File: config.mk
export PLATFORM = ihp-sg13g2
export DESIGN_NAME = overture_sequencer
export DESIGN_NICKNAME = d
export VERILOG_FILES = /design/src/rtl/overture_pkg.sv /design/src/rtl/overture_cond_eval.sv /design/src/rtl/overture_sequencer.sv
export SDC_FILE = /design/constraint.sdc
export NUM_CORES = 1
export LEC_CHECK = 0
export BUFFER_PORTS_ARGS = -buffer_cell sg13g2_buf_1
export CAP_MARGIN = 20
export CORE_MARGIN = 20
export CORE_UTILIZATION = 35
export DETAILED_ROUTE_END_ITERATION = 8
export PLACE_DENSITY_LB_ADDON = 0.08
export SKIP_CTS_REPAIR_TIMING = 1
export SYNTH_ARGS = -nofsm -noshare
export SYNTH_HDL_FRONTEND = slang
export SYNTH_SLANG_ARGS = --single-unit
File: constraint.sdc
create_clock -name clk -period 1.69 [get_ports clk]
set_input_delay 0.4225 -clock clk [delete_from_list [all_inputs] [get_ports clk]]
set_output_delay 0.4225 -clock clk [all_outputs]
set_load 0.02 [all_outputs]
File: src/rtl/overture_pkg.sv
// Shared encodings for the overture sequencer: instruction modes, ALU ops,
// jump conditions, special register indices and FSM states.
package overture_pkg;

    localparam logic [2:0] IO_IDX   = 3'd6;
    localparam logic [2:0] NULL_IDX = 3'd7;

    typedef enum logic [1:0] {
        MODE_IMM  = 2'd0,
        MODE_CALC = 2'd1,
        MODE_COPY = 2'd2,
        MODE_COND = 2'd3
    } mode_e;

    typedef enum logic [2:0] {
        ALU_OR   = 3'd0,
        ALU_NAND = 3'd1,
        ALU_NOR  = 3'd2,
        ALU_AND  = 3'd3,
        ALU_ADD  = 3'd4,
        ALU_SUB  = 3'd5
    } alu_op_e;

    typedef enum logic [2:0] {
        COND_NEVER  = 3'd0,
        COND_EQZ    = 3'd1,
        COND_LTZ    = 3'd2,
        COND_LEZ    = 3'd3,
        COND_ALWAYS = 3'd4,
        COND_NEZ    = 3'd5,
        COND_GEZ    = 3'd6,
        COND_GTZ    = 3'd7
    } cond_e;

    typedef enum logic [1:0] {
        ST_FETCH    = 2'd0,
        ST_EXEC     = 2'd1,
        ST_WAIT_IN  = 2'd2,
        ST_WAIT_OUT = 2'd3
    } state_e;

endpackage

File: src/rtl/overture_cond_eval.sv
// Jump condition evaluator: tests a value as signed two's complement
// against one of eight condition codes.
module overture_cond_eval
    import overture_pkg::*;
#(
    parameter int W = 8
) (
    input  logic [W-1:0] value,
    input  logic [2:0]   cond,
    output logic         taken
);

    logic is_zero;
    logic is_neg;

    assign is_zero = (value == '0);
    assign is_neg  = value[W-1];

    always_comb begin
        taken = 1'b0;
        case (cond)
            COND_NEVER:  taken = 1'b0;
            COND_EQZ:    taken = is_zero;
            COND_LTZ:    taken = is_neg;
            COND_LEZ:    taken = is_neg | is_zero;
            COND_ALWAYS: taken = 1'b1;
            COND_NEZ:    taken = ~is_zero;
            COND_GEZ:    taken = ~is_neg;
            COND_GTZ:    taken = ~is_neg & ~is_zero;
            default:     taken = 1'b0;
        endcase
    end

endmodule

File: src/rtl/overture_sequencer.sv
// Control/operand stage ahead of the ALU: fetches instruction bytes, holds
// r0..r5, writes ALU results to r3, moves data between registers and IO, jumps.
module overture_sequencer
    import overture_pkg::*;
#(
    parameter int DATA_WIDTH = 8,
    parameter int PC_WIDTH   = 8,
    parameter int NUM_REGS   = 6
) (
    input  logic                  clk,
    input  logic                  rst,
    output logic [PC_WIDTH-1:0]   imem_addr,
    output logic                  imem_req,
    input  logic                  imem_ack,
    input  logic [7:0]            imem_data,
    output logic [7:0]            alu_instr,
    output logic [DATA_WIDTH-1:0] alu_in1,
    output logic [DATA_WIDTH-1:0] alu_in2,
    input  logic [DATA_WIDTH-1:0] alu_out,
    input  logic [DATA_WIDTH-1:0] in_data,
    input  logic                  in_valid,
    output logic                  in_ready,
    output logic [DATA_WIDTH-1:0] out_data,
    output logic                  out_valid,
    input  logic                  out_ready,
    output logic [PC_WIDTH-1:0]   dbg_pc
);

    // Both IO ports use valid/ready: a word moves on the rising edge where
    // valid and ready are both high; the producer holds data stable until then.

    state_e                state_q, state_d;
    logic [PC_WIDTH-1:0]   pc_q, pc_d;
    logic [7:0]            ir_q, ir_d;
    logic [DATA_WIDTH-1:0] regs_q [NUM_REGS];
    logic [DATA_WIDTH-1:0] regs_d [NUM_REGS];
    logic [DATA_WIDTH-1:0] out_data_q, out_data_d;
    logic                  out_valid_q, out_valid_d;

    mode_e                 mode;
    logic [2:0]            src_idx;
    logic [2:0]            dst_idx;
    logic                  src_is_io;
    logic [PC_WIDTH-1:0]   pc_inc;
    logic [DATA_WIDTH-1:0] copy_val;
    logic                  cond_taken;
    logic                  xfer;

    assign mode      = mode_e'(ir_q[7:6]);
    assign src_idx   = ir_q[5:3];
    assign dst_idx   = ir_q[2:0];
    assign src_is_io = (src_idx == IO_IDX);
    assign pc_inc    = pc_q + 1'b1;

    overture_cond_eval #(.W(DATA_WIDTH)) u_cond_eval (
        .value (regs_q[3]),
        .cond  (ir_q[2:0]),
        .taken (cond_taken)
    );

    assign imem_addr = pc_q;
    assign dbg_pc    = pc_q;
    assign alu_instr = ir_q;
    assign alu_in1   = regs_q[1];
    assign alu_in2   = regs_q[2];
    assign out_data  = out_data_q;
    assign out_valid = out_valid_q;
    // Gated by rst so neither request leaks out while reset is held.
    assign imem_req  = rst && (state_q == ST_FETCH);
    assign in_ready  = rst && ((state_q == ST_WAIT_IN) ||
                               (state_q == ST_EXEC && mode == MODE_COPY && src_is_io));

    always_comb begin
        copy_val = '0;
        if (src_is_io) begin
            copy_val = in_data;
        end else if (src_idx != NULL_IDX) begin
            copy_val = regs_q[src_idx];
        end
    end

    always_comb begin
        state_d     = state_q;
        pc_d        = pc_q;
        ir_d        = ir_q;
        regs_d      = regs_q;
        out_data_d  = out_data_q;
        out_valid_d = out_valid_q;
        xfer        = 1'b0;

        case (state_q)
            ST_FETCH: begin
                if (imem_ack) begin
                    ir_d    = imem_data;
                    state_d = ST_EXEC;
                end
            end
            ST_EXEC: begin
                case (mode)
                    MODE_IMM: begin
                        regs_d[0] = DATA_WIDTH'(ir_q[5:0]);
                        pc_d      = pc_inc;
                        state_d   = ST_FETCH;
                    end
                    MODE_CALC: begin
                        regs_d[3] = alu_out;
                        pc_d      = pc_inc;
                        state_d   = ST_FETCH;
                    end
                    MODE_COPY: begin
                        xfer = !src_is_io || in_valid;
                        if (!xfer) begin
                            state_d = ST_WAIT_IN;
                        end
                    end
                    MODE_COND: begin
                        pc_d    = cond_taken ? PC_WIDTH'(regs_q[0]) : pc_inc;
                        state_d = ST_FETCH;
                    end
                    default: state_d = ST_FETCH;
                endcase
            end
            ST_WAIT_IN: begin
                xfer = in_valid;
            end
            ST_WAIT_OUT: begin
                if (out_ready) begin
                    out_valid_d = 1'b0;
                    pc_d        = pc_inc;
                    state_d     = ST_FETCH;
                end
            end
            default: state_d = ST_FETCH;
        endcase

        // A copy whose source is available lands here; an IO destination
        // defers pc advance until the output word is accepted.
        if (xfer) begin
            if (dst_idx == IO_IDX) begin
                out_data_d  = copy_val;
                out_valid_d = 1'b1;
                state_d     = ST_WAIT_OUT;
            end else begin
                if (dst_idx != NULL_IDX) begin
                    regs_d[dst_idx] = copy_val;
                end
                pc_d    = pc_inc;
                state_d = ST_FETCH;
            end
        end
    end

    always_ff @(posedge clk or negedge rst) begin
        if (!rst) begin
            state_q     <= ST_FETCH;
            pc_q        <= '0;
            ir_q        <= '0;
            out_data_q  <= '0;
            out_valid_q <= 1'b0;
            for (int i = 0; i < NUM_REGS; i++) begin
                regs_q[i] <= '0;
            end
        end else begin
            state_q     <= state_d;
            pc_q        <= pc_d;
            ir_q        <= ir_d;
            out_data_q  <= out_data_d;
            out_valid_q <= out_valid_d;
            regs_q      <= regs_d;
        end
    end

endmodule

Word level (Yosys, flattened, before mapping)
Cells that the tools add are included.

word-level totals
  flip-flop bits (word level) = 75
  input port bits = 29
  output and inout bits = 51
  logic and storage cells = 95

operators by class
  $add $sub $neg = 1
  $lt $le $gt $ge = 3
  eq/ne operators = 19
  multiplexer cells = 35
  bitwise logic cells = 7
  reductions and logical operators = 19

operators by type and width
  operator               number
  $mux W48               3
  $mux W8                13
  $bwmux W48             1
  $pmux W8 S2            2
  $bmux W8 S3            1
  $demux W8 S3           1
  $eq A3 B3 Y1 const B   5
  $ne A3 B3 Y1 const B   4
  $mux W2                5
  $add A8 B1 Y8 const B  1
  $eq A2 B2 Y1 const B   4
  $ge A4 B4 Y1 const B   2
  $logic_not A8 Y1       1
  $not A3 Y4             2
  $pmux W1 S8            1
  $eq A3 B2 Y1 const B   2
  $pmux W2 S3            1
  $logic_and A1 B1 Y1    5
  $mux W1                5
  $eq A2 B1 Y1 const B   2
  $logic_not A2 Y1       2
  $lt A4 B1 Y1 const B   1
  $ne A4 B4 Y1 const B   1
  $pmux W2 S2            1
  14 further kinds       18

Longest topological paths before layout
Gate-level depths: netlist of run 1.

  depth in word-level cells = 10
  gate-level depth with buffers = 9
  depth with buffers taken out = 6

By module
A second synthesis of run 1 with hierarchy kept.

unflattened totals
  cells, all modules = 385
  area, all modules = 7529.2 um2

modules (own cells, without submodules)
  module              instances  cells each  area each (um2)
  overture_sequencer  1          375         7413.1
  overture_cond_eval  1          10          116.1

Worst setup path before layout of run 1
OpenSTA, ideal clock, no wires.

  kind = register -> register
  start = register regs_q[21] (netlist name)
  end = register pc_q[1], in the netlist dbg_pc[1]
  arrival time = 1.175 ns
  data required time = 1.567 ns
  setup slack = 0.391 ns
  stages on the path, launching flop included = 8
  cells stage by stage = dfrbpq_1 -> nor4_2 -> nand4_1 -> o21ai_1 -> mux2_2 -> buf_8 -> a221oi_1 -> o21ai_1

on the way
  word-level cells in the longest chain between the ends = 9
  elaborated cells on any way between the ends = 10
  classes of those cells = 6 x mux; 3 x bitwise; 1 x reduce/logical

ends and longest elaborated chain
  item                      RTL line                                            RTL
  start: declaration        overture_sequencer.sv:35                            logic [DATA_WIDTH-1:0] regs_q [NUM_REGS];
  start signal: assignment  overture_sequencer.sv:169                           regs_q <= regs_d;
  $logic_not A8 Y1 *        overture_cond_eval.sv:16                            assign is_zero = (value == '0);
  $not A1 Y1                overture_cond_eval.sv:27, overture_cond_eval.sv:29
  $and A1 B1 Y1             overture_cond_eval.sv:29                            COND_GTZ: taken = ~is_neg & ~is_zero;
  $pmux W1 S8 *             overture_cond_eval.sv:21                            case (cond)
  $mux W8 *                 overture_sequencer.sv:117                           pc_d = cond_taken ? PC_WIDTH'(regs_q[0]) : pc_inc;
  $pmux W8 S2 *             overture_sequencer.sv:99                            case (mode)
  $pmux W8 S2 *             overture_sequencer.sv:91                            case (state_q)
  $mux W8                   overture_sequencer.sv:139                           if (dst_idx == IO_IDX) begin
  $mux W8 *                 overture_sequencer.sv:138                           if (xfer) begin
  named net pc_d[1]         overture_sequencer.sv:33                            logic [PC_WIDTH-1:0] pc_q, pc_d;
  end signal: assignment    overture_sequencer.sv:165                           pc_q <= pc_d;
  end: declaration          overture_sequencer.sv:33

Mark *: on every way through the listed nets, which the timed path passes. The rest lies on a longest branch.
A chain may end at the register's enable or synchronous reset.

Worst setup path after layout of run 1
  start = register state_q[1]
  end = output in_ready

on the way
  word-level cells in the longest chain between the ends = 5
  elaborated cells on any way between the ends = 6
  classes of those cells = 2 x eq/ne; 4 x reduce/logical

ends and longest elaborated chain
  item                               RTL line                   RTL
  start: declaration                 overture_sequencer.sv:32   state_e state_q, state_d;
  start signal: assignment           overture_sequencer.sv:164  state_q <= state_d;
  $eq A2 B1 Y1                       overture_sequencer.sv:71   (state_q == ST_EXEC && mode == MODE_COPY && src_is_io));
  $logic_and A1 B1 Y1 (2 in series)  overture_sequencer.sv:71
  $logic_or A1 B1 Y1 *               overture_sequencer.sv:70   assign in_ready = rst && ((state_q == ST_WAIT_IN) ||
  $logic_and A1 B1 Y1 *              overture_sequencer.sv:70
  end: declaration                   overture_sequencer.sv:22   output logic in_ready,

Mark *: on every way between the ends. The rest lies on a longest branch, timed or not.

==> run_results.csv, run 1 <==
group,metric,value,unit
synth,synth_seq_cells,75,
worst_setup_path,rr_startpoint,"state_q[0]",
sta,tightest_slew,0.358,ns
sta,rsz0062_at_grt,"false",
clock_tree,clockBufferDepth,2,
run,drv_cap,0,
power,p_switching,2.71,mW
synth,ys.flop_type,"dfrbpq_1",
final_layout,fill_cells,1304,
worst_setup_path,r2r_setup_slack,0.20,ns
die,core_area,21200,um^2
final_layout,antenna_cells,0,
route,wirelength,16.5,mm
synth,syn_nets,435,
worst_setup_path,crit_fanout,8,
min_path,hp-class,"reg2reg",
global_routing,grt_use_metal2,15.5,%
worst_setup_path,worst-setup-path-type,"reg2out",
final_layout,drive_gt1_share,8.60,%
sta,fin_tns_setup,0,ns
sta,period_needed,1.54,ns
die,ios,80,
power,sw_frac_of_total,30.4,%
synth,synth_cell_types,34,
final_layout,area_growth,15.3,%
global_routing,antenna_found_initial,0,
global_routing,grt-ovfl-total,0,
clock_tree,clk_latency,0.30,ns
sta,period_share,91.4,%
final_layout,multiInputGateArea,3320,um^2
min_path,holdPathStages,2,
worst_setup_path,crit_required,1.27,ns
placement,portBuffers,79,
clock_tree,clkSlewWorstSetupHoldPaths,0.03,ns
worst_setup_path,rr_worst_depth,7,
final_layout,layout.nets,526,
sta,drv_fanout,1,
power,vdd_drop_max,15.3,mV
route,final_antenna_net_count,0,
worst_setup_path,cp_cell_sequence,"nand2b_1 > nor3_1 > o21ai_1 > inv_1 > buf_1",
die,n_tap_cell,0,
min_path,min_from,"regs_q[5]",
synth,netlist_area,7650,um^2
global_routing,use_metal4,0,%
worst_setup_path,reg2reg_to,"regs_q[4]",
global_routing,grt.busiest_layer,"Metal2",
die,die_w,188,um
sta,setup_violations,0,
synth,synth.top_cell.area_share,48.0,%
power,power_frac_clock,22.8,%
synth,synthTopCellsByArea,"dfrbpq_1, mux2_1, o21ai_1, mux4_1, nor2_1",
placement,dp_hpwl,13.0,mm
worst_setup_path,worst_setup_path_end_kind,"output pin",
route,vias,3194,
global_routing,grt_max_degree,17,
clock_tree,cts_tree,"built",
synth,postSynthCellCount,406,
worst_setup_path,crit_path_max_incr_delay,0.24,ns
global_routing,grt_pass1_wl,25.3,mm
global_routing,grt_pass1_vias,3429,
clock_tree,cts-root-buf,"buf_8",
sta,slew_violations,0,
route,drtIter0Drc,147,
route,avgRoutedWirePerCell,33.0,um
synth,avgSynthCellArea,18.8,um^2
global_routing,gr-usage-metal3,11.0,%
power,p_int,6.19,mW
synth,ys_warn_count,1,
sta,finalHoldViolCount,0,
synth,ys_seq_area_share,48.0,%
run_status,status,"finished, violations left",
die,start_util,36.1,%
worst_setup_path,crit_family,"simple AND/OR/NAND/NOR gates",
worst_setup_path,path_buf_inv,2,
power,p_leak,822,nW
clock_tree,htree_levels,4,
die,rows,38,
power,pwr-share-comb,33.5,%
min_path,min_to,"regs_q[5]",
power,sequentialPowerShare,43.7,%
route,drc,0,
die,die_area,35300,um^2
run_status,violations,"max-fanout violations",
clock_tree,cts_sinks,75,
sta,fmax,0.648,GHz
worst_setup_path,arrival,1.12,ns
final_layout,utilization,41.7,%
synth,yosysTopAreaCell,"dfrbpq_1",
die,die_h,188,um
route,via_per_inst,6.39,
clock_tree,cts_made_buffers,17,
route,drtPass1Iterations,4,
worst_setup_path,slowest_stage,"dfrbpq_1",
sta,max_slew_margin,85.7,%
global_routing,grt_use_total,6.50,%
placement,gp_congestion,0.513,
final_layout,seqCellArea,3680,um^2
power,cellPowerDensity,1010,nW/um^2
worst_setup_path,start_kind,"register",
sta,skew,0.00345,ns
worst register-to-register path: stages, from the launching register on:
cell and delay, ns:
dfrbpq_1 0.23, nor2b_2 0.20, a22oi_1 0.21, nor2_2 0.15
nand3_1 0.11, buf_1 0.16, buf_1 0.17, o21ai_1 0.12
flip-flops by register name, summed over array words and instances (netlist names):
signal     flops
out_valid      1
dbg_pc         8
alu_in2        8
state_q        2
alu_instr      8
regs_q        32
out_data       8
alu_in1        8
cell usage in the layout, fill, tap and decap left out, drive strengths merged, types with 2 or more instances in the layout:
cell type	count
mux2	63
nand3b	5
xor2	3
o21ai	38
a221oi	4
dfrbpq	75
and2	9
inv	18
nor3	4
nor2b	8
nand3	5
a22oi	20
nor2	34
nand2	24
buf	143
nand4	2
mux4	8
or2	2
a21oi	18
and3	2
a21o	7
nand2b	6
metal layers:
metal / wire (um) / vias to the layer above
Metal5: 0 / -
Metal4: 91 / 0
Metal3: 7800 / 23
Metal2: 8600 / 1501
Metal1: - / 1670
per-stage QoR:
step                setup WS (ns)  hold WS [ns]  instances  area, um^2  total power, mW
floorplan                   0.391         0.263        406        7650             6.12
global placement            0.149         0.275        476        8020             6.93
detailed placement         0.0997         0.277        476        8020             6.92
CTS                        0.0278         0.286        498        8800             8.98
global route               0.0407         0.295        500        8820             9.42
finish                      0.146         0.285        500        8820             8.90
worst max path at each step:
stage,to,from,depth (start not counted)
floorplan,dbg_pc[1],regs_q[21],7
global placement,regs_q[11],in_valid,5
detailed placement,regs_q[9],in_valid,5
CTS,in_ready,alu_instr[6],6
global route,in_ready,alu_instr[6],6
finish,in_ready,state_q[1],5
cell usage after synthesis, types with 4 or more instances:
master and instances:
a21o_1 7, a21oi_1 10, a21oi_2 8, a221oi_1 4
a22oi_1 20, and2_1 8, buf_1 31, buf_2 8
buf_4 7, buf_8 8, dfrbpq_1 75, inv_1 13
mux2_1 60, mux4_1 8, nand2_1 24, nand2b_1 5
nand3_1 5, nand3b_1 5, nor2_1 32, nor2b_1 7
o21ai_1 38
cell type report:
cell class              instances  share of cell area, %
clock buffers                  17                   8.50
repair buffers                126                   11.0
clock inverters                 5                  0.309
inverters                      13                  0.802
multi-input cells             264                   37.7
flip-flops and latches         75                   41.7
power by group through the flow:
stage                     sequential [mW]  clock, mW  combinational, mW
final                                3.89       2.03               2.98
after global routing                 3.98       2.14               3.30
after CTS                            3.90       2.06               3.02
after detailed placement             3.92          0               3.00
after global placement               3.91          0               3.02
after floorplan                      3.84          0               2.28
cell families (layout without fill, tap and decap cells):
logic type,Yosys count,after routing,share of synthesized area [%]
and+or+nand+nor,102,102,11.6
AOI/OAI and AO/OA,87,87,12.0
DFF,75,75,48.0
xor gates and xnor gates,4,4,0.759
buffers and inverters,67,161,8.61
muxes,71,71,19.0
Power figures use the tool's default switching activity.
==> inputs of run 2 (changes only) <==
--- a/config.mk
+++ b/config.mk
@@ -7,8 +7,8 @@
 export LEC_CHECK = 0
 export BUFFER_PORTS_ARGS = -buffer_cell sg13g2_buf_1
 export CAP_MARGIN = 20
-export CORE_MARGIN = 20
 export CORE_UTILIZATION = 35
+export CTS_CLUSTER_SIZE = 6
 export DETAILED_ROUTE_END_ITERATION = 8
 export PLACE_DENSITY_LB_ADDON = 0.08
 export SKIP_CTS_REPAIR_TIMING = 1
==> run 2 against run 1 <==
Compared with the run above:
- the run still ends with max-fanout violations unresolved
- clock power about the same
- worst setup slack worse by 0.0072 ns
- die area shrank 5.3%
- register-to-register slack worse by 0.03 ns
- sequential power barely moved
- largest cell class unchanged
- critical path type unchanged
==> run_results.csv, run 2 (synthesis gave the netlist of run 1 again) <==
group,metric,value,unit
worst_setup_path,worst_setup_path_end_kind,"output pin",
final_layout,antenna_cells,0,
placement,post-place-ws,0.0647,ns
worst_setup_path,cp_cell_sequence,"buf_2 > nand2b_2 > nor3_1 > o21ai_1 > inv_1 > buf_1",
die,rows,38,
final_layout,layout.nets,535,
run,drv_cap,0,
sta,period_needed,1.55,ns
clock_tree,htree_levels,4,
global_routing,grt_pass1_vias,3402,
route,drtIter0Drc,130,
run_status,status,"finished, violations left",
die,ios,80,
global_routing,grt_max_degree,17,
run_status,violations,"max-fanout violations",
route,final_antenna_net_count,0,
global_routing,antenna_found_initial,0,
clock_tree,cts_made_buffers,17,
worst_setup_path,start_kind,"register",
worst_setup_path,slowest_stage,"dfrbpq_1",
route,drtPass1Iterations,5,
route,via_per_inst,6.25,
worst_setup_path,crit_path_max_incr_delay,0.20,ns
global_routing,grt-ovfl-total,0,
placement,dp_hpwl,12.9,mm
final_layout,mostFrequentLayoutCells,"buf_1, dfrbpq_1, mux2_1, o21ai_1, nor2_1",
sta,finalHoldViolCount,0,
worst_setup_path,arrival,1.13,ns
worst_setup_path,worst-setup-path-type,"reg2out",
sta,hold-worst-slack,0.289,ns
die,core_area,21200,um^2
clock_tree,cts_sinks,75,
clock_tree,clkSlewWorstSetupHoldPaths,0.03,ns
placement,portBuffers,79,
final_layout,final_common_cell,"buf_1",
power,p_leak,815,nW
route,vias,3181,
die,die_w,183,um
power,cellPowerDensity,998,nW/um^2
final_layout,drive_gt1_share,10.6,%
global_routing,grt_use_total,6.81,%
die,start_util,36.1,%
final_layout,largest_register_ffs,32,
sta,slew_violations,0,
placement,gp_congestion,0.475,
die,die_h,183,um
sta,tightest_slew,0.350,ns
final_layout,area_growth,16.6,%
sta,fmax,0.645,GHz
sta,layout_setup_ws,0.139,ns
sta,skew,0.0212,ns
min_path,hp-class,"reg2reg",
die,n_tap_cell,0,
final_layout,top_register,"regs_q",
power,vdd_drop_max,17.4,mV
route,wirelength,16.1,mm
worst_setup_path,crit_fanout,6,
global_routing,grt_pass1_wl,24.8,mm
sta,max_slew_margin,86.0,%
clock_tree,clockBufferDepth,2,
sta,setup_violations,0,
route,avgRoutedWirePerCell,31.6,um
route,drc,0,
clock_tree,cts_tree,"built",
clock_tree,clk_latency,0.31,ns
worst_setup_path,crit_required,1.27,ns
sta,period_share,91.8,%
clock_tree,cts-root-buf,"buf_8",
die,die_area,33400,um^2
sta,drv_fanout,1,
-- run 2: cell types whose count changed in the layout (fill, tap and decap cells not counted), sizes merged --
cell	change
buf	+9
-- run 2: final cells by class --
| class | count | area (um^2) |
|---|---|---|
| flip-flops and latches | 75 | 3680 |
| repair buffers | 135 | 1070 |
| clock buffers | 17 | 749 |
| inverters | 13 | 70.8 |
| fillers | 1320 | 12200 |
| multi-input cells | 264 | 3330 |
| clock inverters | 5 | 27.2 |
-- run 2: final timing paths --
| kind | from | slack (ns) | endpoint | cells past startpoint |
|---|---|---|---|---|
| setup reg to reg | state_q[0] | 0.17 | regs_q[20] | 7 |
| hold reg to reg | regs_q[4] | 0.29 | regs_q[4] | 2 |
| max in group asynchronous | rst | 0.62 | alu_in1[7] | 5 |
| min in group asynchronous | rst | 0.59 | alu_in2[0] | 2 |
| setup / recovery | alu_instr[6] | 0.14 | in_ready | 6 |
| hold / removal | regs_q[4] | 0.29 | regs_q[4] | 2 |
-- run 2: per-layer routing --
metal   wire (um)  track usage, %  vias up
Metal1          -               -     1682
Metal2       8380            16.6     1462
Metal3       7480            11.2       37
Metal4        243               0        0
Metal5          0               0        -
-- run 2: stage by stage --
step / instance area (um^2) / TNS [ns] / util, % / total power, mW / cells
2_1_floorplan: 7650 / 0 / - / 6.12 / 406
6_report: 8920 / 0 / 42.1 / 8.90 / 509
3_3_place_gp: 8050 / 0 / 38.0 / 6.90 / 478
4_1_cts: 8840 / 0 / 41.7 / 8.96 / 501
3_5_place_dp: 8060 / 0 / 38.1 / 6.90 / 479
5_1_grt: 8920 / -0.00362 / 42.1 / 9.43 / 509
-- run 2: worst max-delay path: cells and delay by family (launching register included) --
| kind | cells | cell delay (ns) |
|---|---|---|
| compound gates | 1 | 0.08 |
| buf+inv | 3 | 0.27 |
| flops | 1 | 0.20 |
| simple gates | 2 | 0.26 |
-- run 2: where the power goes --
part	switching [mW]	total [mW]	internal, mW
clock network	0.603	2.03	1.43
logic	1.63	2.95	1.33
registers	0.458	3.92	3.46
total	2.69	8.90	6.21
==> inputs of run 3 (changes only) <==
--- a/config.mk
+++ b/config.mk
@@ -7,6 +7,7 @@
 export LEC_CHECK = 0
 export BUFFER_PORTS_ARGS = -buffer_cell sg13g2_buf_1
 export CAP_MARGIN = 20
+export CORE_MARGIN = 20
 export CORE_UTILIZATION = 35
 export CTS_CLUSTER_SIZE = 6
 export DETAILED_ROUTE_END_ITERATION = 8
==> constraint.sdc (replaced) <==
create_clock -name clk -period 1.69 [get_ports clk]
set_input_delay 0.169 -clock clk [delete_from_list [all_inputs] [get_ports clk]]
set_output_delay 0.169 -clock clk [all_outputs]
set_load 0.02 [all_outputs]
==> run 3 against run 2 <==
Compared with the run above:
- the flow still finishes with violations (max-fanout violations)
- routed wire length grew 0.73%
- clock power hardly changed
- final area decreased by 2.2%
- clock skew down 0.0071 ns
- hold slack lost 0.22 ns
- combinational power about the same
- non-clock buffer count decreased by 15
==> run_results.csv, run 3 (synthesis gave the netlist of run 1 again) <==
group,metric,value,unit
placement,place_inst,472,
worst_setup_path,crit_fanout,8,
clock_tree,cts_tree,"built",
clock_tree,cts_made_buffers,17,
final_layout,layout.nets,520,
placement,portBuffers,79,
die,core_area,21200,um^2
global_routing,grt-ovfl-total,0,
die,n_tap_cell,0,
power,sequentialPowerShare,43.8,%
sta,slew_violations,0,
worst_setup_path,slowest_stage,"nand3_1",
sta,period_share,89.3,%
final_layout,final_common_cell,"buf_1",
sta,fin_tns_setup,0,ns
power,p_switching,2.69,mW
global_routing,grt_max_degree,17,
route,wl_metal4,182,um
final_layout,mostFrequentLayoutCells,"buf_1, dfrbpq_1, mux2_1, o21ai_1, nor2_1",
final_layout,top_register,"regs_q",
sta,max_slew_margin,86.3,%
die,die_h,188,um
route,wl_metal3,7.64,mm
clock_tree,clockBufferDepth,2,
die,ios,80,
final_layout,stdcell_count,494,
clock_tree,clkSlewWorstSetupHoldPaths,0.03,ns
global_routing,grt_pass1_vias,3413,
power,sw_frac_of_total,30.4,%
final_layout,area_growth,14.1,%
worst_setup_path,worst-setup-path-type,"reg2reg",
power,pwr-share-comb,33.4,%
route,via_per_inst,6.38,
clock_tree,clk_latency,0.30,ns
worst_setup_path,arrival,1.68,ns
min_path,hp-class,"in2reg",
worst_setup_path,crit_path_max_incr_delay,0.30,ns
worst_setup_path,crit_required,1.86,ns
route,drtIter0Drc,115,
die,rows,38,
final_layout,utilization,41.2,%
worst_setup_path,cp_cell_sequence,"nor2b_2 > a22oi_1 > nor2_2 > nand3_1 > buf_1 > o21ai_1",
sta,drv_fanout,1,
worst_setup_path,worst_setup_path_end_kind,"register",
route,drtPass1Iterations,4,
power,power_frac_clock,22.9,%
power,vdd_drop_max,23.4,mV
global_routing,grt_pass1_wl,24.7,mm
sta,skew,0.0140,ns
final_layout,largest_register_ffs,32,
die,die_area,35300,um^2
sta,setup_violations,0,
route,vias,3150,
sta,finalHoldViolCount,0,
sta,rsz0062_at_grt,"false",
worst_setup_path,start_kind,"register",
power,p_int,6.17,mW
placement,gp_congestion,0.515,
global_routing,grt_use_total,6.31,%
clock_tree,cts-root-buf,"buf_8",
sta,tightest_slew,0.343,ns
route,wl_metal2,8.39,mm
final_layout,drive_gt1_share,9.11,%
global_routing,antenna_found_initial,0,
placement,dp_hpwl,13.1,mm
power,power,8.86,mW
sta,period_needed,1.51,ns
power,p_leak,832,nW
clock_tree,cts_sinks,75,
power,cellPowerDensity,1020,nW/um^2
die,start_util,36.1,%
sta,fmax,0.662,GHz
die,die_w,188,um
run,drv_cap,0,
run_status,status,"finished, violations left",
route,final_antenna_net_count,0,
route,avgRoutedWirePerCell,32.8,um
final_layout,antenna_cells,0,
clock_tree,htree_levels,4,
route,drc,0,
run_status,violations,"max-fanout violations",
route,wirelength,16.2,mm
==> run 3: critical path, delay by kind of cell, from the launching register on <==
| family | cells | cell delay (ns) |
|---|---|---|
| AOI/OAI and AO/OA | 2 | 0.31 |
| buffers and inverters | 1 | 0.21 |
| DFF | 1 | 0.22 |
| and+or+nand+nor | 3 | 0.63 |
==> run 3: cell type report <==
cell class,instances,area (um^2)
Inverter,13,70.8
Sequential cell,75,3670
Clock buffer,17,749
Clock inverter,5,27.2
Fill cell,1285,12400
Multi-Input combinational cell,264,3310
Timing Repair Buffer,120,889
==> run 3: final timing paths <==
path / startpoint / end / slack (ns) / cells after the start
min in group asynchronous: rst / state_q[0] / 0.37 / 2
setup reg to reg: state_q[0] / regs_q[3] / 0.18 / 6
max in group asynchronous: rst / dbg_pc[0] / 0.96 / 3
setup / recovery: state_q[0] / regs_q[3] / 0.18 / 6
hold reg to reg: regs_q[4] / regs_q[4] / 0.29 / 2
hold / removal: imem_data[6] / alu_instr[6] / 0.06 / 2
==> run 3: through the flow <==
| stage | worst slack [ns] | hold slack (ns) | cell area, um^2 |
|---|---|---|---|
| 2_1_floorplan | 0.391 | 0.263 | 7650 |
| 3_3_place_gp | 0.212 | 0.279 | 7950 |
| 3_5_place_dp | 0.197 | 0.281 | 7950 |
| 4_1_cts | 0.194 | 0.0460 | 8730 |
| 5_1_grt | 0.0639 | 0.0601 | 8730 |
| 6_report | 0.180 | 0.0644 | 8730 |
==> run 3: power by group through the flow <==
stage / clock (mW) / combinational (mW) / sequential, mW
4_1_cts: 2.06 / 3.00 / 3.90
3_3_place_gp: 0 / 3.00 / 3.92
5_1_grt: 2.13 / 3.25 / 3.98
3_5_place_dp: 0 / 2.98 / 3.92
2_1_floorplan: 0 / 2.28 / 3.84
6_report: 2.03 / 2.96 / 3.88
==> run 3: per-layer routing <==
| metal | global-route usage [%] | share of wire, % | up-vias |
|---|---|---|---|
| Metal1 | - | - | 1644 |
| Metal2 | 15.2 | 52 | 1465 |
| Metal4 | 0 | 1.1 | 0 |
| Metal3 | 10.5 | 47 | 41 |
| Metal5 | 0 | 0 | - |
